This run uses the ASAP7 PDK with modified .lib files. The gates' delay, capacitance and power values were changed, so the results differ from those of the original ASAP7. The other PDK files (.lef, .gds, wire RC) are unchanged.

==> src/rtl/node_pkg.sv <==
`default_nettype none
// ============================================================================
//  Module      : node_pkg
//  Description : Shared constants for the sequential neuron MAC slice:
//                floating-point word width, the +0.0 encoding and the
//                state encoding of the node_mac_seq controller.
//  Revision    : 1.0 - initial release
// ============================================================================
package node_pkg;

    localparam int              FP_W    = 32;
    localparam logic [FP_W-1:0] FP_ZERO = 32'h0000_0000;

    // Controller state encoding
    localparam int              c_ST_W      = 2;
    localparam logic [c_ST_W-1:0] c_ST_IDLE   = 2'd0;
    localparam logic [c_ST_W-1:0] c_ST_RUN    = 2'd1;
    localparam logic [c_ST_W-1:0] c_ST_FINISH = 2'd2;
    localparam logic [c_ST_W-1:0] c_ST_BIAS   = 2'd3;

endpackage
`default_nettype wire

==> src/rtl/node_relu.sv <==
`default_nettype none
// ============================================================================
//  Module      : node_relu
//  Description : ReLU clamp on an IEEE-754 single. Any value with the sign
//                bit set (negative numbers and -0.0) becomes +0.0.
//  Ports       : sum      - unclamped float sum
//                relu_out - clamped result
//  Revision    : 1.0 - initial release
// ============================================================================
module node_relu
    import node_pkg::*;
(
    input  logic [FP_W-1:0] sum,
    output logic [FP_W-1:0] relu_out
);

    assign relu_out = sum[FP_W-1] ? FP_ZERO : sum;

endmodule
`default_nettype wire

==> src/rtl/node_mac_seq.sv <==
`default_nettype none
// ============================================================================
//  Module      : node_mac_seq
//  Description : Sequential single-neuron multiply-accumulate. Walks the
//                shared activation/weight memories one address per cycle,
//                accumulates a*w through an external combinational
//                float_mult/float_adder pair, and publishes the ReLU-clamped
//                sum with a one-cycle done pulse.
//  Ports       : clk, rst            - clock, synchronous active-high reset
//                start               - request an evaluation (ignored if busy)
//                busy, done          - in-progress flag, result-valid pulse
//                op_addr             - read address for both operand memories
//                a_data, w_data      - operands, valid one cycle after op_addr
//                mult_x/y, mult_z    - shared float_mult operands / product
//                add_a/b, add_out    - shared float_adder operands / sum
//                result              - ReLU-clamped neuron output
//                bias                - (NODE_BIAS_EN only) added after the
//                                      last accumulation in state BIAS
//  Config      : define NODE_BIAS_EN to add the bias port and BIAS state.
//  Revision    : 1.0 - initial release
// ============================================================================
module node_mac_seq
    import node_pkg::*;
#(
    parameter int N_INPUTS = 187,
    parameter int ADDR_W   = 8
)(
    input  logic              clk,
    input  logic              rst,
    input  logic              start,
`ifdef NODE_BIAS_EN
    input  logic [FP_W-1:0]   bias,
`endif
    output logic              busy,
    output logic              done,
    output logic [ADDR_W-1:0] op_addr,
    input  logic [FP_W-1:0]   a_data,
    input  logic [FP_W-1:0]   w_data,
    output logic [FP_W-1:0]   mult_x,
    output logic [FP_W-1:0]   mult_y,
    input  logic [FP_W-1:0]   mult_z,
    output logic [FP_W-1:0]   add_a,
    output logic [FP_W-1:0]   add_b,
    input  logic [FP_W-1:0]   add_out,
    output logic [FP_W-1:0]   result
);

    localparam logic [ADDR_W-1:0] c_LAST = ADDR_W'(N_INPUTS - 1);

    // State in which the final sum appears on add_out and result is loaded
`ifdef NODE_BIAS_EN
    localparam logic [c_ST_W-1:0] c_ST_RESULT = c_ST_BIAS;
`else
    localparam logic [c_ST_W-1:0] c_ST_RESULT = c_ST_FINISH;
`endif

    logic [c_ST_W-1:0] r_state;
    logic [c_ST_W-1:0] w_next;
    logic [ADDR_W-1:0] r_index;
    logic              r_valid;   // a_data/w_data hold the operand of last cycle's address
    logic              r_done;
    logic [FP_W-1:0]   r_acc;
    logic [FP_W-1:0]   r_result;
    logic [FP_W-1:0]   w_relu;

    // ------------------------------------------------------------------
    // State register
    // ------------------------------------------------------------------
    always_ff @(posedge clk) begin
        if (rst) begin
            r_state <= c_ST_IDLE;
        end else begin
            r_state <= w_next;
        end
    end

    // ------------------------------------------------------------------
    // Next-state logic
    // ------------------------------------------------------------------
    always_comb begin
        w_next = r_state;
        case (r_state)
            c_ST_IDLE:   if (start) w_next = c_ST_RUN;
            c_ST_RUN:    if (r_index == c_LAST) w_next = c_ST_FINISH;
`ifdef NODE_BIAS_EN
            c_ST_FINISH: w_next = c_ST_BIAS;
            c_ST_BIAS:   w_next = c_ST_IDLE;
`else
            c_ST_FINISH: w_next = c_ST_IDLE;
`endif
            default:     w_next = c_ST_IDLE;
        endcase
    end

    // ------------------------------------------------------------------
    // Output logic
    // ------------------------------------------------------------------
    always_comb begin
        busy    = (r_state != c_ST_IDLE);
        op_addr = (r_state == c_ST_RUN) ? r_index : '0;
        mult_x  = FP_ZERO;
        mult_y  = FP_ZERO;
        add_a   = FP_ZERO;
        add_b   = FP_ZERO;
        if (r_valid) begin
            mult_x = a_data;
            mult_y = w_data;
            add_a  = r_acc;
            add_b  = mult_z;
        end
`ifdef NODE_BIAS_EN
        else if (r_state == c_ST_BIAS) begin
            add_a = r_acc;
            add_b = bias;
        end
`endif
    end

    // The final sum is on add_out in the result-load state, so clamp it
    // directly rather than waiting for it to land in the accumulator.
    node_relu u_relu (
        .sum      (add_out),
        .relu_out (w_relu)
    );

    // ------------------------------------------------------------------
    // Datapath registers
    // ------------------------------------------------------------------
    always_ff @(posedge clk) begin
        if (rst) begin
            r_index  <= '0;
            r_valid  <= 1'b0;
            r_done   <= 1'b0;
            r_acc    <= FP_ZERO;
            r_result <= FP_ZERO;
        end else begin
            r_done  <= 1'b0;
            r_valid <= (r_state == c_ST_RUN);

            if (r_state == c_ST_IDLE && start) begin
                r_acc   <= FP_ZERO;
                r_index <= '0;
            end else if (r_state == c_ST_RUN && r_index != c_LAST) begin
                r_index <= r_index + 1'b1;
            end

            // r_valid is never set in IDLE, so this cannot collide with the clear
            if (r_valid) begin
                r_acc <= add_out;
            end

            if (r_state == c_ST_RESULT) begin
                r_result <= w_relu;
                r_done   <= 1'b1;
            end
        end
    end

    assign done   = r_done;
    assign result = r_result;

endmodule
`default_nettype wire

==> config.mk <==
export PLATFORM = asap7
export DESIGN_NAME = node_mac_seq
export DESIGN_NICKNAME = d
export VERILOG_FILES = /design/src/rtl/node_pkg.sv /design/src/rtl/node_relu.sv /design/src/rtl/node_mac_seq.sv
export SDC_FILE = /design/constraint.sdc
export NUM_CORES = 1
export LEC_CHECK = 0
export BC_NLDM_LIB_FILES = /design/modified/asap7sc7p5t_AO_RVT_FF_nldm_211120.lib /design/modified/asap7sc7p5t_INVBUF_RVT_FF_nldm_220122.lib /design/modified/asap7sc7p5t_OA_RVT_FF_nldm_211120.lib /design/modified/asap7sc7p5t_SIMPLE_RVT_FF_nldm_211120.lib /design/modified/asap7sc7p5t_SEQ_RVT_FF_nldm_220123.lib
export BUFFER_PORTS_ARGS = -buffer_cell BUFx2_ASAP7_75t_R
export CAP_MARGIN = 15
export CELL_PAD_IN_SITES_DETAIL_PLACEMENT = 0
export CELL_PAD_IN_SITES_GLOBAL_PLACEMENT = 1
export CORE_MARGIN = 1
export CORE_UTILIZATION = 35
export CORNER = BC
export CTS_BUF_LIST = BUFx8_ASAP7_75t_R
export DETAILED_ROUTE_END_ITERATION = 6
export GPL_TIMING_DRIVEN = 1
export PLACE_DENSITY = 0.92
export SLEW_MARGIN = 20
export SYNTH_ARGS = -nofsm -noshare
export SYNTH_HDL_FRONTEND = slang
export SYNTH_HIERARCHICAL = 1
export SYNTH_MINIMUM_KEEP_SIZE = 0
export SYNTH_SLANG_ARGS = --single-unit
==> constraint.sdc <==
# times in ps, capacitances in fF
create_clock -name clk -period 530 [get_ports clk]
set_input_delay 79.5 -clock clk [delete_from_list [all_inputs] [get_ports clk]]
set_output_delay 79.5 -clock clk [all_outputs]
set_load 1 [all_outputs]
==> asap7_excerpts/config.mk <==
# Some lines of asap7/config.mk
# The design's config.mk overrides what is set with ?=.
export DONT_USE_CELLS          = *x1p*_ASAP7* *xp*_ASAP7*
export DONT_USE_CELLS          += SDF* ICG*
export MIN_ROUTING_LAYER       ?= M2
export MIN_CLK_ROUTING_LAYER   ?= M4
export MAX_ROUTING_LAYER       ?= M7
==> asap7_excerpts/tech.lef <==
# Some lines of asap7/lef/asap7_tech_1x_201209.lef
LAYER M2
  TYPE ROUTING ;
  DIRECTION HORIZONTAL ;
  WIDTH 0.018 ;
  PITCH 0.045 0.036 ;
END M2
LAYER M3
  TYPE ROUTING ;
  DIRECTION VERTICAL ;
  PITCH 0.036 ;
  WIDTH 0.018 ;
END M3
LAYER M4
  TYPE ROUTING ;
  DIRECTION HORIZONTAL ;
  PITCH 0.048 ;
  WIDTH 0.024 ;
END M4
LAYER M5
  TYPE ROUTING ;
  DIRECTION VERTICAL ;
  PITCH 0.048 ;
  WIDTH 0.024 ;
END M5
LAYER M6
  TYPE ROUTING ;
  DIRECTION HORIZONTAL ;
  PITCH 0.064 ;
  WIDTH 0.032 ;
END M6
LAYER M7
  TYPE ROUTING ;
  DIRECTION VERTICAL ;
  PITCH 0.064 ;
  WIDTH 0.032 ;
  TYPE ROUTING ;
  DIRECTION VERTICAL ;
END M7
# Some lines of asap7/lef/asap7sc7p5t_28_R_1x_220121a.lef
SITE asap7sc7p5t
  CLASS CORE ;
  SIZE 0.054 BY 0.270 ;
END asap7sc7p5t
==> asap7_excerpts/setRC.tcl <==
# Some lines of asap7/setRC.tcl
# kohm/um and fF/um, for estimates until the routed wires are extracted.
set_layer_rc -layer M2 -resistance 4.62311E-02 -capacitance 1.84542E-01
set_layer_rc -layer M3 -resistance 3.63251E-02 -capacitance 1.53955E-01
set_layer_rc -layer M4 -resistance 2.03083E-02 -capacitance 1.89434E-01
set_layer_rc -layer M5 -resistance 1.93005E-02 -capacitance 1.71593E-01
set_layer_rc -layer M6 -resistance 1.18619E-02 -capacitance 1.76146E-01
set_layer_rc -layer M7 -resistance 1.25311E-02 -capacitance 1.47030E-01
set_wire_rc -signal -resistance 3.23151E-02 -capacitance 1.73323E-01
set_wire_rc -clock -resistance 5.13971E-02 -capacitance 1.44549E-01
==> asap7_excerpts/modified/cells.lib <==
/* modified .lib: these are not the original PDK's values */
/* An excerpt, not the whole library; the values are the modified ones that the flow read. It holds,
   for a selection of cell families, the type with the most instances after synthesis (run 1). It
   also covers part of the worst setup path after synthesis (run 1). Delay tables are given for some
   arcs of that path, cut to the rows and columns near its slews and loads. Further tables are
   examples, with their first few index points only. Units and nominal conditions, the same in each
   file, are given once. Other cells, attributes and tables are omitted. */
/* /design/modified/asap7sc7p5t_AO_RVT_FF_nldm_211120.lib (modified) */
library (asap7sc7p5t_AO_RVT_FF_nldm_211120) {
  delay_model : table_lookup;
  capacitive_load_unit (1,ff);
  leakage_power_unit : "1pW";
  time_unit : "1ps";
  voltage_unit : "1V";
  nom_voltage : 0.77;
  lu_table_template (delay_template_7x7_x1) {
    variable_1 : input_net_transition;
    variable_2 : total_output_net_capacitance;
  }
  cell (AO21x1_ASAP7_75t_R) {
    area : 0.08748;
    leakage_power () {
      value : 59.0509;
    }
    pin (Y) {
      direction : output;
      function : "(A1 * A2) + (B)";
      timing () {
        related_pin : "A1";
        timing_sense : positive_unate;
        timing_type : combinational;
        cell_rise (delay_template_7x7_x1) {
          index_1 ("5, 10, 20");
          index_2 ("0.72, 1.44");
          values ( \
            "16.7355, 19.8228", \
            "17.9271, 21.0195", \
            "19.9001, 23.049" \
          );
        }
      }
    }
    pin (A1) {
      direction : input;
      capacitance : 0.564207;
    }
    pin (A2) {
      direction : input;
      capacitance : 0.577097;
    }
    pin (B) {
      direction : input;
      capacitance : 0.577361;
    }
  }
}
/* /design/modified/asap7sc7p5t_INVBUF_RVT_FF_nldm_220122.lib (modified) */
library (asap7sc7p5t_INVBUF_RVT_FF_nldm_211120) {
  lu_table_template (delay_template_7x7_x1) {
    variable_1 : input_net_transition;
    variable_2 : total_output_net_capacitance;
  }
  cell (BUFx2_ASAP7_75t_R) {
    area : 0.0729;
    leakage_power () {
      value : 52.1872;
    }
    pin (Y) {
      direction : output;
      function : "A";
      timing () {
        related_pin : "A";
        timing_sense : positive_unate;
        timing_type : combinational;
        cell_fall (delay_template_7x7_x1) {
          index_1 ("20, 40, 80");
          index_2 ("5.76, 11.52");
          values ( \
            "25.3767, 32.6193", \
            "30.6405, 37.9782", \
            "37.8986, 45.4395" \
          );
        }
      }
    }
    pin (A) {
      direction : input;
      capacitance : 0.698221;
    }
  }
  cell (INVx1_ASAP7_75t_R) {
    area : 0.04374;
    leakage_power () {
      value : 35.5517;
    }
    pin (Y) {
      direction : output;
      function : "!A";
      timing () {
        related_pin : "A";
        timing_sense : negative_unate;
        timing_type : combinational;
        cell_fall (delay_template_7x7_x1) {
          index_1 ("20, 40, 80");
          index_2 ("1.44, 2.88, 5.76, 11.52");
          values ( \
            "12.2938, 17.3743, 25.7115, 41.6668", \
            "15.7502, 22.6201, 32.9724, 49.4973", \
            "19.9952, 29.0654, 43.1085, 64.1723" \
          );
        }
      }
    }
    pin (A) {
      direction : input;
      capacitance : 0.724739;
    }
  }
}
/* /design/modified/asap7sc7p5t_OA_RVT_FF_nldm_211120.lib (modified) */
library (asap7sc7p5t_OA_RVT_FF_nldm_211120) {
  lu_table_template (delay_template_7x7_x1) {
    variable_1 : input_net_transition;
    variable_2 : total_output_net_capacitance;
  }
  power_lut_template (power_template_7x7_x1) {
    variable_1 : input_transition_time;
    variable_2 : total_output_net_capacitance;
  }
  cell (OA211x2_ASAP7_75t_R) {
    area : 0.11664;
    leakage_power () {
      value : 110.969;
    }
    pin (Y) {
      direction : output;
      function : "(A1 * B * C) + (A2 * B * C)";
      timing () {
        related_pin : "A1";
        timing_sense : positive_unate;
        timing_type : combinational;
        cell_rise (delay_template_7x7_x1) {
          index_1 ("5, 10");
          index_2 ("1.44, 2.88");
          values ( \
            "16.068, 18.4621", \
            "17.2463, 19.561" \
          );
        }
      }
      internal_power () {
        related_pin : "C";
        when : "(!A1 * A2 * B)";
        rise_power (power_template_7x7_x1) {
          index_1 ("5, 10");
          index_2 ("1.44, 2.88");
          values ( \
            "0.253965, 0.260604", \
            "0.251609, 0.258024" \
          );
        }
      }
    }
    pin (A1) {
      direction : input;
      capacitance : 0.492461;
    }
    pin (A2) {
      direction : input;
      capacitance : 0.519081;
    }
    pin (B) {
      direction : input;
      capacitance : 0.397685;
    }
    pin (C) {
      direction : input;
      capacitance : 0.407008;
    }
  }
}
/* /design/modified/asap7sc7p5t_SIMPLE_RVT_FF_nldm_211120.lib (modified) */
library (asap7sc7p5t_SIMPLE_RVT_FF_nldm_250407) {
  lu_table_template (delay_template_7x7) {
    variable_1 : input_net_transition;
    variable_2 : total_output_net_capacitance;
  }
  power_lut_template (power_template_7x7) {
    variable_1 : input_transition_time;
    variable_2 : total_output_net_capacitance;
  }
  cell (AND2x2_ASAP7_75t_R) {
    area : 0.08748;
    cell_leakage_power : 70.3699;
    leakage_power () {
      value : 70.3699;
    }
    pin (Y) {
      direction : output;
      function : "(A * B)";
      timing () {
        related_pin : "A";
        timing_sense : positive_unate;
        timing_type : combinational;
        cell_fall (delay_template_7x7) {
          index_1 ("5, 10, 20, 40");
          index_2 ("1.44, 2.88");
          values ( \
            "17.7467, 20.4541", \
            "19.7878, 22.4953", \
            "23.7788, 26.4877", \
            "30.0979, 32.9263" \
          );
        }
      }
      internal_power () {
        related_pin : "B";
        rise_power (power_template_7x7) {
          index_1 ("5, 10");
          index_2 ("1.44, 2.88, 5.76");
          values ( \
            "0.698744, 0.722077, 0.744536", \
            "0.688178, 0.708574, 0.733305" \
          );
        }
      }
    }
    pin (A) {
      direction : input;
      capacitance : 0.627735;
    }
    pin (B) {
      direction : input;
      capacitance : 0.640482;
    }
  }
  cell (NAND2x1_ASAP7_75t_R) {
    area : 0.08748;
    cell_leakage_power : 37.2416;
    leakage_power () {
      value : 37.2416;
    }
    pin (Y) {
      direction : output;
      function : "(!A) + (!B)";
      timing () {
        related_pin : "A";
        timing_sense : negative_unate;
        timing_type : combinational;
        cell_rise (delay_template_7x7) {
          index_1 ("5, 10, 20");
          index_2 ("0.72, 1.44, 2.88");
          values ( \
            "8.45288, 10.6353, 14.8777", \
            "10.2394, 12.4349, 16.7062", \
            "13.4008, 16.0131, 20.4528" \
          );
        }
      }
    }
    pin (A) {
      direction : input;
      capacitance : 1.12214;
    }
    pin (B) {
      direction : input;
      capacitance : 1.12377;
    }
  }
  cell (NOR2x1_ASAP7_75t_R) {
    area : 0.08748;
    cell_leakage_power : 28.4412;
    leakage_power () {
      value : 28.4412;
    }
    pin (Y) {
      direction : output;
      function : "(!A * !B)";
      timing () {
        related_pin : "A";
        timing_sense : negative_unate;
        timing_type : combinational;
        cell_rise (delay_template_7x7) {
          index_1 ("5, 10");
          index_2 ("0.72, 1.44");
          values ( \
            "5.62883, 7.19599", \
            "6.63989, 8.25707" \
          );
        }
      }
    }
    pin (A) {
      direction : input;
      capacitance : 0.936918;
    }
    pin (B) {
      direction : input;
      capacitance : 0.949603;
    }
  }
  cell (OR4x1_ASAP7_75t_R) {
    area : 0.10206;
    cell_leakage_power : 37.5596;
    leakage_power () {
      value : 37.5596;
    }
    pin (Y) {
      direction : output;
      function : "(A) + (B) + (C) + (D)";
      timing () {
        related_pin : "A";
        timing_sense : positive_unate;
        timing_type : combinational;
        cell_rise (delay_template_7x7) {
          index_1 ("5, 10, 20");
          index_2 ("0.72, 1.44");
          values ( \
            "11.3781, 13.7274", \
            "13.0038, 15.3559", \
            "15.2448, 17.6438" \
          );
        }
      }
    }
    pin (A) {
      direction : input;
      capacitance : 0.702915;
    }
    pin (B) {
      direction : input;
      capacitance : 0.6566;
    }
    pin (C) {
      direction : input;
      capacitance : 0.655197;
    }
    pin (D) {
      direction : input;
      capacitance : 0.674574;
    }
  }
  cell (TIELOx1_ASAP7_75t_R) {
    area : 0.04374;
    cell_leakage_power : 0.930182;
    leakage_power () {
      value : 0.930182;
    }
    pin (L) {
      direction : output;
      function : "0";
    }
  }
  cell (XOR2x2_ASAP7_75t_R) {
    area : 0.16038;
    cell_leakage_power : 143.525;
    leakage_power () {
      value : 143.525;
    }
    pin (Y) {
      direction : output;
      function : "(A * !B) + (!A * B)";
      timing () {
        related_pin : "A";
        timing_sense : non_unate;
        timing_type : combinational;
        cell_rise (delay_template_7x7) {
          index_1 ("5, 10, 20");
          index_2 ("1.44, 2.88");
          values ( \
            "18.3073, 20.3562", \
            "19.4702, 21.5224", \
            "21.4927, 23.5466" \
          );
        }
      }
    }
    pin (A) {
      direction : input;
      capacitance : 0.995826;
    }
    pin (B) {
      direction : input;
      capacitance : 1.08174;
    }
  }
}
/* /design/modified/asap7sc7p5t_SEQ_RVT_FF_nldm_220123.lib (modified) */
library (asap7sc7p5t_SEQ_RVT_FF_nldm_220123) {
  lu_table_template (delay_template_7x7) {
    variable_1 : input_net_transition;
    variable_2 : total_output_net_capacitance;
  }
  power_lut_template (passive_power_template_7x1) {
    variable_1 : input_transition_time;
  }
  cell (DFFHQNx1_ASAP7_75t_R) {
    area : 0.2916;
    leakage_power () {
      value : 76.856;
    }
    pin (QN) {
      direction : output;
      function : "IQN";
      timing () {
        related_pin : "CLK";
        timing_sense : non_unate;
        timing_type : rising_edge;
        cell_rise (delay_template_7x7) {
          index_1 ("5, 10");
          index_2 ("1.44, 2.88, 5.76");
          values ( \
            "38.1988, 43.8089, 53.199", \
            "39.7779, 45.3944, 54.8056" \
          );
        }
      }
    }
    pin (CLK) {
      direction : input;
      capacitance : 0.480249;
      internal_power () {
        when : "(!D * !QN)";
        fall_power (passive_power_template_7x1) {
          index_1 ("5, 10, 20");
          values ( \
            "1.06571, 1.05711, 1.04945" \
          );
        }
      }
    }
    pin (D) {
      direction : input;
      capacitance : 0.571642;
    }
    ff (IQN,IQNN) {
      clocked_on : "CLK";
      next_state : "!D";
    }
  }
}
The following results are with the modified .lib, not the original.
Yosys cells after proc, flatten, opt, wreduce, memory -nomap -nowiden

Cells that the tools add are included.

Mux-type cells: 12
Eq/ne operators: 6
Reduce and logical (&&, ||, !) cells: 7
$add $sub $neg: 1

Operators with widths:

| cell                | number |
|---|---|
| $mux 32             | 6 |
| $mux 31             | 1 |
| $add 8x1->8 const B | 1 |
| $eq 8x8->1 const B  | 1 |
| $mux 8              | 1 |
| $ne 8x8->1 const B  | 1 |
| $mux 2              | 2 |
| $ne 2x2->1 const B  | 2 |
| $pmux 2 s2          | 1 |
| $reduce_bool 2->1   | 2 |
| $eq 2x1->1 const B  | 1 |
| $eq 2x2->1 const B  | 1 |
| $logic_and 1x1->1   | 2 |
| $logic_not 2->1     | 1 |
| $reduce_and 2->1    | 1 |
| $reduce_or 2->1     | 1 |
| $mux 1              | 1 |

Flip-flop bits (word level): 76
Output and inout bits: 170
Input port bits: 131
Logic and storage cells: 32

Depth between registers and ports, before layout

Gate-level depths: netlist (run 1).

Depth in word-level cells: 4
Mapped depth: 6

Hierarchy

Netlist (run 1), hierarchy kept.

Modules (own cells, without submodules):

| module       | area an instance (µm²) | instances | cells each |
|---|---|---|---|
| node_mac_seq | 58.101                 | 1         | 491 |
| node_relu    | 3.922                  | 1         | 37 |

Worst setup path after synthesis (run 1)

No wires, ideal clock.

Kind: reg2out
From: register r_valid
To: output port mult_x[0]
Data required time: 450.5 ps
Arrival: 141.2 ps
Path buffers: 2
Path slack: 309.3 ps
Cell stages (with the launch flop): 5
Path through: DFFHQNx1 INVx1 BUFx2 BUFx2 AND2x2

Cells in the longest elaborated chain, start to end: 1

RTL lines:

| item                     | RTL line            | RTL |
|---|---|---|
| start: declaration       | node_mac_seq.sv:60  | `logic r_valid;` |
| start signal: assignment | node_mac_seq.sv:138 | `r_valid <= (r_state == c_ST_RUN);` |
| $mux 32                  | node_mac_seq.sv:105 | `if (r_valid) begin` |
| end: declaration         | node_mac_seq.sv:39  | `output logic [FP_W-1:0] mult_x,` |

No other way between the ends.

Worst setup path in the final report (run 1)

From: register r_state[0]
To: output port op_addr[4]

Cells in the longest elaborated chain, start to end: 2

RTL lines:

| item                     | RTL line            | RTL |
|---|---|---|
| start: declaration       | node_mac_seq.sv:57  | `logic [c_ST_W-1:0] r_state;` |
| start signal: assignment | node_mac_seq.sv:71  | `r_state <= c_ST_IDLE;` |
| start signal: assignment | node_mac_seq.sv:73  | `r_state <= w_next;` |
| $eq 2x1->1               | node_mac_seq.sv:100 | `op_addr = (r_state == c_ST_RUN) ? r_index : '0;` |
| $mux 8                   | node_mac_seq.sv:100 |  |
| end: declaration         | node_mac_seq.sv:36  | `output logic [ADDR_W-1:0] op_addr,` |

No other way between the ends.

The excerpt's cells in the synthesized netlist (run 1)

Cells by type:

| library cell     | number | area of all instances (µm²) |
|---|---|---|
| AND2x2           | 153    | 13.384 |
| DFFHQNx1         | 76     | 22.162 |
| INVx1            | 73     | 3.193 |
| NOR2x1           | 38     | 3.324 |
| BUFx2            | 38     | 2.770 |
| OA211x2          | 34     | 3.966 |
| AO21x1           | 32     | 2.799 |
| NAND2x1          | 5      | 0.437 |
| OR4x1            | 3      | 0.306 |
| XOR2x2           | 2      | 0.321 |
| TIELOx1          | 1      | 0.044 |
| other types (15) | 73     | 9.317 |
| total            | 528    | 62.023 |

Worst setup path after synthesis (run 1), arc by arc

No wires, ideal clock.

Kind: reg2out
Clock arrival at the launching flip-flop: 0.0 ps

Arc by arc:

| library cell | timing arc | edge in and out | input transition (ps) | load (fF) | arc delay (ps) | arrival at the output (ps) |
|---|---|---|---|---|---|---|
| DFFHQNx1     | CLK to QN  | rise to rise    | 0.0                   | 2.55      | 40.9           | 40.9 |
| INVx1        | A to Y     | rise to fall    | 24.6                  | 4.19      | 22.6           | 63.5 |
| BUFx2        | A to Y     | fall to fall    | 30.4                  | 6.48      | 29.0           | 92.5 |
| BUFx2        | A to Y     | fall to fall    | 20.5                  | 6.15      | 26.0           | 118.5 |
| AND2x2       | A to Y     | fall to fall    | 19.3                  | 1.00      | 22.7           | 141.2 |

Arrival: 141.2 ps
Data required time: 450.5 ps
Path slack: 309.3 ps

The following results are with the modified .lib, not the original.
==> results of run 1 <==
[final cells by class]
type | count | area [sq um]
clock buffers | 9 | 1.57
fillers | 932 | 90.1
clock inverters | 6 | 0.379
multi-input cells | 333 | 33.0
flip-flops and latches | 76 | 22.2
well taps | 98 | 2.86
inverters | 75 | 3.37
tie cells | 1 | 0.0437
repair buffers | 304 | 22.3
[layer usage]
layer | up-vias | GRT usage | part of all wire | wire length, microns
M1 | 2206 | - | - | -
M2 | 2655 | 0.207 | 0.38 | 692
M3 | 393 | 0.162 | 0.41 | 745
M4 | 150 | 0.0388 | 0.13 | 233
M5 | 0 | 0.0406 | 0.071 | 127
M6 | 0 | 0 | 0 | 0
M7 | - | 0 | 0 | 0
[worst max-delay path, stage by stage, from the launching register on]
cell      delay (ps)
DFFHQNx1          98
BUFx3             43
INVx1             28
NAND2x1           32
NOR2x1            11
BUFx2             17
[sequential cells by signal, summed over array words and instances, names as in the netlist]
register / flops
result: 32
r_acc: 32
done: 1
r_valid: 1
r_index: 8
r_state: 2
[through the flow]
step	cells	setup WS [ps]	utilization
final	902	170	0.488
after global routing	902	158	0.488
after CTS	902	170	0.488
after detailed placement	887	199	0.476
after global placement	887	203	0.476
after floorplan	528	309	-
[Yosys cell counts]
master    number
INVx1         73
OAI22x1       32
AND3x1        12
INVx3          2
BUFx4f         1
BUFx2         38
NAND3x1        1
AND2x2       153
AO21x2         1
DFFHQNx1      76
AND2x4        10
OAI21x1        2
OA21x2         2
AOI21x1        1
NOR2x1        38
NAND2x1        5
OR4x1          3
TIELOx1        1
OR3x1          2
AND4x1         1
AO21x1        32
XOR2x2         2
BUFx6f         4
OR2x2          1
OR5x1          1
OA211x2       34
[worst paths after layout]
check,startpoint,endpoint,slack [ps],cells after the start
worst max-delay path,r_state[0],op_addr[4],170,5
worst min-delay path,r_acc[1],r_acc[1],49,2
worst max register to register,r_valid,r_acc[22],179,5
worst min register to register,r_acc[1],r_acc[1],49,2
[power by group through the flow]
stage / Combinational (mW) / Clock [mW] / Sequential (mW)
2_1_floorplan: 0.0614 / 0 / 0.337
3_3_place_gp: 0.100 / 0 / 0.339
3_5_place_dp: 0.101 / 0 / 0.339
4_1_cts: 0.101 / 0.177 / 0.329
5_1_grt: 0.105 / 0.183 / 0.329
6_report: 0.100 / 0.176 / 0.329
[placed cells by master, fill, tap and decap left out]
| cell type | Yosys | layout |
|---|---|---|
| OAI22x1 | 32 | 32 |
| OR3x1 | 2 | 2 |
| OR4x1 | 3 | 3 |
| AND2x4 | 10 | 10 |
| OR2x2 | 1 | 1 |
| AND2x2 | 153 | 153 |
| INVx3 | 2 | 3 |
| AND4x1 | 1 | 1 |
| OA211x2 | 34 | 34 |
| NAND2x1 | 5 | 5 |
| TIELOx1 | 1 | 1 |
| INVx2 | 0 | 5 |
| AO21x2 | 1 | 1 |
| OR5x1 | 1 | 1 |
| AO21x1 | 32 | 32 |
| BUFx3 | 0 | 3 |
| AND3x1 | 12 | 12 |
| BUFx8 | 0 | 9 |
| INVx4 | 0 | 1 |
| BUFx2 | 38 | 300 |
| DFFHQNx2 | 0 | 1 |
| BUFx6f | 4 | 1 |
| AOI21x1 | 1 | 1 |
| INVx1 | 73 | 72 |
| XOR2x2 | 2 | 2 |
| DFFHQNx1 | 76 | 75 |
| OAI21x1 | 2 | 2 |
| NAND3x1 | 1 | 1 |
| NOR2x1 | 38 | 38 |
| OA21x2 | 2 | 2 |
[kinds of logic (layout without fill, tap and decap cells)]
logic type / after synthesis / after routing
other: 1 / 1
and+or+nand+nor: 227 / 227
buffers and inverters: 118 / 394
DFF: 76 / 76
xor gates and xnor gates: 2 / 2
AOI/OAI and AO/OA: 104 / 104
==> flow_summary.ini, run 1 <==
[outcome]
status = finished, final reports clean

[timing]
rsz0062_at_grt = false
setup_viol = 0
finalCritPeriodShare = 0.680
fmax_mhz = 2770
fin_setup_tns_ps = 0
skew_ps = 2.50
hold_violations = 0
relSlewSlack = 0.369
layout_min_cycle_time_ps = 360
tightestPinTransition_ps = 202
holdWs_ps = 49.5
slew_violations = 0

[die]
die-area_sq_um = 234
die_y_microns = 15.3
start_util = 0.353
core_sq_um = 176
die_w_microns = 15.3
num_rows = 49
top_level_ports = 301

[power]
switching_share = 0.211
p_leak_nw = 40.3
power_uw = 605
p_per_area_nw_per_um2 = 7060
combPwrFrac = 0.166
pwr-share-clk = 0.290
power_frac_seq = 0.544
ir_drop_v = 0.00211
p_int_uw = 477
p_switching_uw = 128

[clock_tree]
numCtsBuffers = 9
cts_buffer_depth = 2
cts_setup_buffers = 0
hold_buffers = 0
clockRootBuffer = BUFx8
ctsResizeCount = 0
cts_tree = built
htreeDepth = 3
insertion_delay_ps = 44
cts.sinks = 76
clkTransAtPathRegs_ps = 12

[drt]
routed_wl_mm = 1.80
drc_errors = 0
dr_total_vias = 5404
post_drt_wl_per_cell_microns = 1.99
drt_iter0_drc = 117
drt-pass1-iter-count = 4
vias_per_cell = 5.99
ant_nets = 0

[placement]
gp_congestion = 0.570
place_hpwl_mm = 1.38
numPortBuffers = 300
place_area_sq_um = 83.7

[finish]
final_area_sq_um = 85.7
n_antenna_cell = 0
layout-drive-gt1-share = 0.654
area.growth.synth_to_final_pct = 38.2
nets = 931

[synthesis]
synth_nets = 659
synthTopCellsByArea = DFFHQNx1 (36%), AND2x2 (22%), OAI22x1 (7.5%)
yosysSeqAreaShare = 0.357
syn_inst = 528
synth_area_sq_um = 62.0
synth_simple_gate_area_frac = 0.332
synthXorXnorAreaFrac = 0.00517
synth_comb_area_leader = simple AND/OR/NAND/NOR gates
avgSynthCellArea_sq_um = 0.117
synth_top_cell_by_area = DFFHQNx1
synth_warnings = 33
netlist.area_leader.share = 0.357
synthAdderAreaFrac = 0
ys_ff_latch = 76
synth_cell_types = 26
synth-compound-area-share = 0.195

[flow_run]
maxCapViolCount = 0

[min_path]
hold_class = reg -> reg

[setup_path]
required_ps = 451
endpoint_kind = output port
critPathKind = reg -> out
crit_fanout = 26
start_kind = flop
arrival_ps = 281

[global_routing]
first_global_vias = 5251
grt_overflow = 0
grt_pass1_wl_mm = 2.68
track_usage = 0.0909
grt_max_degree = 70
No activity file was read; power rests on OpenSTA's default activity.
==> inputs of run 2 (changes only) <==
ABC_AREA = 1   (was unset)
CORE_UTILIZATION = 33   (was 35)
PLACE_DENSITY = 0.87   (was 0.92)
clock period = 350 ps   (was 530 ps; I/O delays follow)
The following results are with the modified .lib, not the original.
==> flow_summary.ini, run 2 <==
[outcome]
status = finished, final reports clean

[clock_tree]
numCtsBuffers = 9
insertion_delay_ps = 45
clockRootBuffer = BUFx8
clkTransAtPathRegs_ps = 13
ctsResizeCount = 0
hold_buffers = 0
cts_setup_buffers = 0
cts_buffer_depth = 2
htreeDepth = 3
cts.sinks = 76
cts_tree = built

[power]
power_frac_seq = 0.526
power_uw = 939
p_int_uw = 743
switching_share = 0.208
pwr-share-clk = 0.312
combPwrFrac = 0.161
p_per_area_nw_per_um2 = 10500
ir_drop_v = 0.00256
p_switching_uw = 196
p_leak_nw = 41.4

[drt]
ant_nets = 0
post_drt_wl_per_cell_microns = 1.90
vias_per_cell = 5.68
routed_wl_mm = 1.81
drt-pass1-iter-count = 4
dr_total_vias = 5423
drc_errors = 0
drt_iter0_drc = 100

[synthesis]
synth.most_common_cell = NOR2x1
synthTopCellsByCount = NOR2x1 (121), INVx1 (107), AND2x2 (97), DFFHQNx1 (76), OA21x2 (69)
synth_nets = 698
ys_ff_latch = 76
netlist.area_leader.share = 0.344
synth_simple_gate_area_frac = 0.334
synthTopCellsByArea = DFFHQNx1 (34%), NOR2x1 (16%), AND2x2 (13%)
synth_cell_types = 27
synth_comb_area_leader = simple AND/OR/NAND/NOR gates
synthArstFlopShare = 0
synth-compound-area-share = 0.190
synthAdderAreaFrac = 0
avgSynthCellArea_sq_um = 0.114
synthXorXnorAreaFrac = 0.00249
synth_area_sq_um = 64.4
yosysSeqAreaShare = 0.344
syn_inst = 567
synth_top_cell_by_area = DFFHQNx1
synth_warnings = 33
yosys_most_used_dff = DFFHQNx1

[die]
top_level_ports = 301
start_util = 0.336
die_y_microns = 16.0
num_rows = 51
die-area_sq_um = 255
core_sq_um = 192
die_w_microns = 16.0

[setup_path]
crit_buf_inv = 3
critPathKind = reg -> out
worstPathCellList = INVx3 -> BUFx3 -> AND2x2 -> BUFx2
critPathMaxStageDelay_ps = 46
rr_startpoint = r_valid
r2r_end = r_acc[12]
cp_slowest_cell = DFFHQNx1
required_ps = 298
crit_family = buffers and inverters
start_kind = flop
arrival_ps = 236
endpoint_kind = output port
ff2ff_path_depth = 5
r2r_slack_ps = 106
crit_fanout = 45

[timing]
relSlewSlack = 0.609
fmax_mhz = 3470
tightestPinTransition_ps = 125
slew_violations = 0
setup_viol = 0
rsz0062_at_grt = false
layout_min_cycle_time_ps = 288
skew_ps = 3.11
hold_violations = 0
fin_setup_tns_ps = 0
finalCritPeriodShare = 0.823
setup_slack_ps = 61.9
holdWs_ps = 24.0

[placement]
place_hpwl_mm = 1.47
place_area_sq_um = 86.8
gp_congestion = 0.690
dpl.cell_count = 939
numPortBuffers = 300
place_ws_ps = 102

[global_routing]
track_usage = 0.0863
grt_max_degree = 46
first_global_vias = 5387
grt_overflow = 0
grt_pass1_wl_mm = 2.78

[finish]
nets = 979
n_antenna_cell = 0
layout-drive-gt1-share = 0.590
final_area_sq_um = 89.0
area.growth.synth_to_final_pct = 38.2
final_common_cell = BUFx2
fin_util = 0.464
fillers = 1066
final_cell_mix = BUFx2 (300), NOR2x1 (121), INVx1 (108), AND2x2 (97), DFFHQNx1 (76)
fin_cells = 955

[min_path]
holdPathStages = 3
hold_start = add_out[24]
hold_class = in -> reg
hold_end = r_acc[24]

[flow_run]
maxCapViolCount = 0
-- run 2: power by group through the flow --
stage | Clock [mW] | Combinational (mW) | Sequential, mW
floorplan | 0 | 0.0909 | 0.509
global placement | 0 | 0.152 | 0.509
detailed placement | 0 | 0.152 | 0.509
CTS | 0.298 | 0.153 | 0.494
global route | 0.307 | 0.158 | 0.494
finish | 0.293 | 0.151 | 0.494
-- run 2: worst reg2reg max path, stage delays in order, from the launching register on --
cell and delay [ps]:
DFFHQNx1 45, INVx3 44, BUFx6f 39, NOR2x2 49, AOI22x1 54, NOR2x1 9
-- run 2: area by class of cell --
cell class	instances	area, sq um	share of cell area
clock buffer	11	1.92	0.0216
clock inverter	5	0.321	0.00360
multi-input combinational	342	34.0	0.381
inverter	110	4.96	0.0557
tap	102	2.97	0.0334
timing repair buffer	308	22.7	0.255
sequential	76	22.2	0.249
tie	1	0.0437	0.000491
-- run 2: worst max-delay path by stage --
| stage | start | endpoint | slack (ps) | depth (start not counted) |
|---|---|---|---|---|
| floorplan | r_valid | mult_x[10] | 156 | 4 |
| global placement | r_valid | r_acc[12] | 103 | 5 |
| detailed placement | r_valid | r_acc[12] | 102 | 5 |
| CTS | r_valid | add_b[27] | 64 | 4 |
| global route | r_valid | add_b[27] | 51 | 4 |
| finish | r_valid | add_b[27] | 62 | 4 |
-- run 2: cells by family (layout without fill, tap and decap cells) --
| kind of cell | Yosys count | in the layout |
|---|---|---|
| flops | 76 | 76 |
| xor+xnor | 1 | 1 |
| other cells | 1 | 1 |
| buf+inv | 148 | 434 |
| compound gates | 106 | 106 |
| simple gates | 235 | 235 |
-- run 2: routing by layer --
metal | wire length [microns] | share of wire | vias up | track usage
M4 | 287 | 0.16 | 168 | 0.0671
M1 | - | - | 2260 | -
M2 | 600 | 0.33 | 2558 | 0.154
M6 | 0 | 0 | 0 | 0
M7 | 0 | 0 | - | 0
M3 | 750 | 0.41 | 437 | 0.152
M5 | 172 | 0.095 | 0 | 0.0570
==> inputs of run 3 (changes only) <==
CORE_UTILIZATION = 30   (was 33)
PLACE_DENSITY = 0.84   (was 0.87)
clock period = 245 ps   (was 350 ps; I/O delays follow)
The following results are with the modified .lib, not the original.
==> flow_summary.ini, run 3 (synthesis results as in run 2) <==
[outcome]
status = finished, final reports clean

[global_routing]
grt_overflow = 0
grt_pass1_wl_mm = 2.73
track_usage = 0.0769
grt_max_degree = 87
first_global_vias = 5195

[finish]
fin_util = 0.436
final_common_cell = BUFx2
nets = 980
final_area_sq_um = 91.0
layout-drive-gt1-share = 0.591
area.growth.synth_to_final_pct = 41.3
n_antenna_cell = 0
fillers = 1051
fin_cells = 960
final_cell_mix = BUFx2 (300), NOR2x1 (121), INVx1 (107), DFFHQNx1 (76), AND2x2 (70)

[timing]
layout_min_cycle_time_ps = 238
fmax_mhz = 4200
fin_setup_tns_ps = 0
skew_ps = 2.37
setup_slack_ps = 7.06
tightestPinTransition_ps = 140
hold_violations = 0
slew_violations = 0
finalCritPeriodShare = 0.971
relSlewSlack = 0.563
rsz0062_at_grt = false
holdWs_ps = 7.93
setup_viol = 0

[die]
core_sq_um = 209
die_w_microns = 16.7
top_level_ports = 301
start_util = 0.309
die_y_microns = 16.7
num_rows = 53
die-area_sq_um = 277

[setup_path]
start_kind = flop
crit_fanout = 42
critPathKind = reg -> out
arrival_ps = 201
required_ps = 208
endpoint_kind = output port
r2r_slack_ps = 60

[placement]
place_ws_ps = 43.2
place_area_sq_um = 86.9
gp_congestion = 0.614
dpl.cell_count = 943
numPortBuffers = 300
place_hpwl_mm = 1.43

[clock_tree]
cts_setup_buffers = 0
cts_tree = built
htreeDepth = 3
clockRootBuffer = BUFx8
clkTransAtPathRegs_ps = 14
cts_buffer_depth = 2
insertion_delay_ps = 45
hold_buffers = 0
cts.sinks = 76
numCtsBuffers = 9

[min_path]
hold_class = in -> reg

[power]
power_mw = 1.35
p_leak_nw = 43.5
ir_drop_v = 0.00427
p_per_area_nw_per_um2 = 14800

[drt]
ant_nets = 0
drt-pass1-iter-count = 4
drc_errors = 0
dr_total_vias = 5463
routed_wl_mm = 1.82
drt_iter0_drc = 48
post_drt_wl_per_cell_microns = 1.89
vias_per_cell = 5.69

[flow_run]
maxCapViolCount = 0
run 3: cell count changes in the layout (fill, tap and decap cells not counted):
cell     before  now
AND2x2       97   70
AND2x4        1   28
BUFx16f       0    1
BUFx6f        2    1
INVx1       108  107
INVx2         1    2
INVx5         0    1
run 3: layout make-up:
type,count,area (sq um),area share
inverter,110,4.96,0.0545
tie,1,0.0437,0.000481
multi-input combinational,342,35.5,0.390
clock inverter,6,0.437,0.00481
timing repair buffer,309,23.0,0.253
tap,106,3.09,0.0340
sequential,76,22.2,0.244
clock buffer,10,1.75,0.0192
run 3: report_power, final:
group | internal [mW] | switching, mW
combinational | 0.121 | 0.107
clock | 0.231 | 0.182
sequential | 0.700 | 0.00606
total | 1.05 | 0.294
run 3: timing repair:
item                                    CTS  global route
pin swaps                                 0            22
gates cloned                              0             1
endpoints found under the setup margin   65            65
gates resized for setup                   2            29
run 3: path summary, 6_finish.rpt:
check / depth (start not counted) / startpoint / to
min reg2reg: 2 / r_index[3] / r_index[3]
min: 3 / add_out[9] / r_acc[9]
max reg2reg: 5 / r_state[0] / result[16]
max: 4 / r_valid / mult_y[15]
run 3: routing by layer:
metal,routed length (microns),global-route usage,part of all wire
M6,0,0,0
M7,0,0,0
M3,722,0.128,0.40
M2,681,0.157,0.37
M5,129,0.0409,0.071
M4,283,0.0577,0.16
run 3: worst max-delay path, stage by stage (launching register included):
cell,delay [ps]
DFFHQNx1,46
INVx3,18
BUFx6f,24
AND2x2,35
BUFx2,16
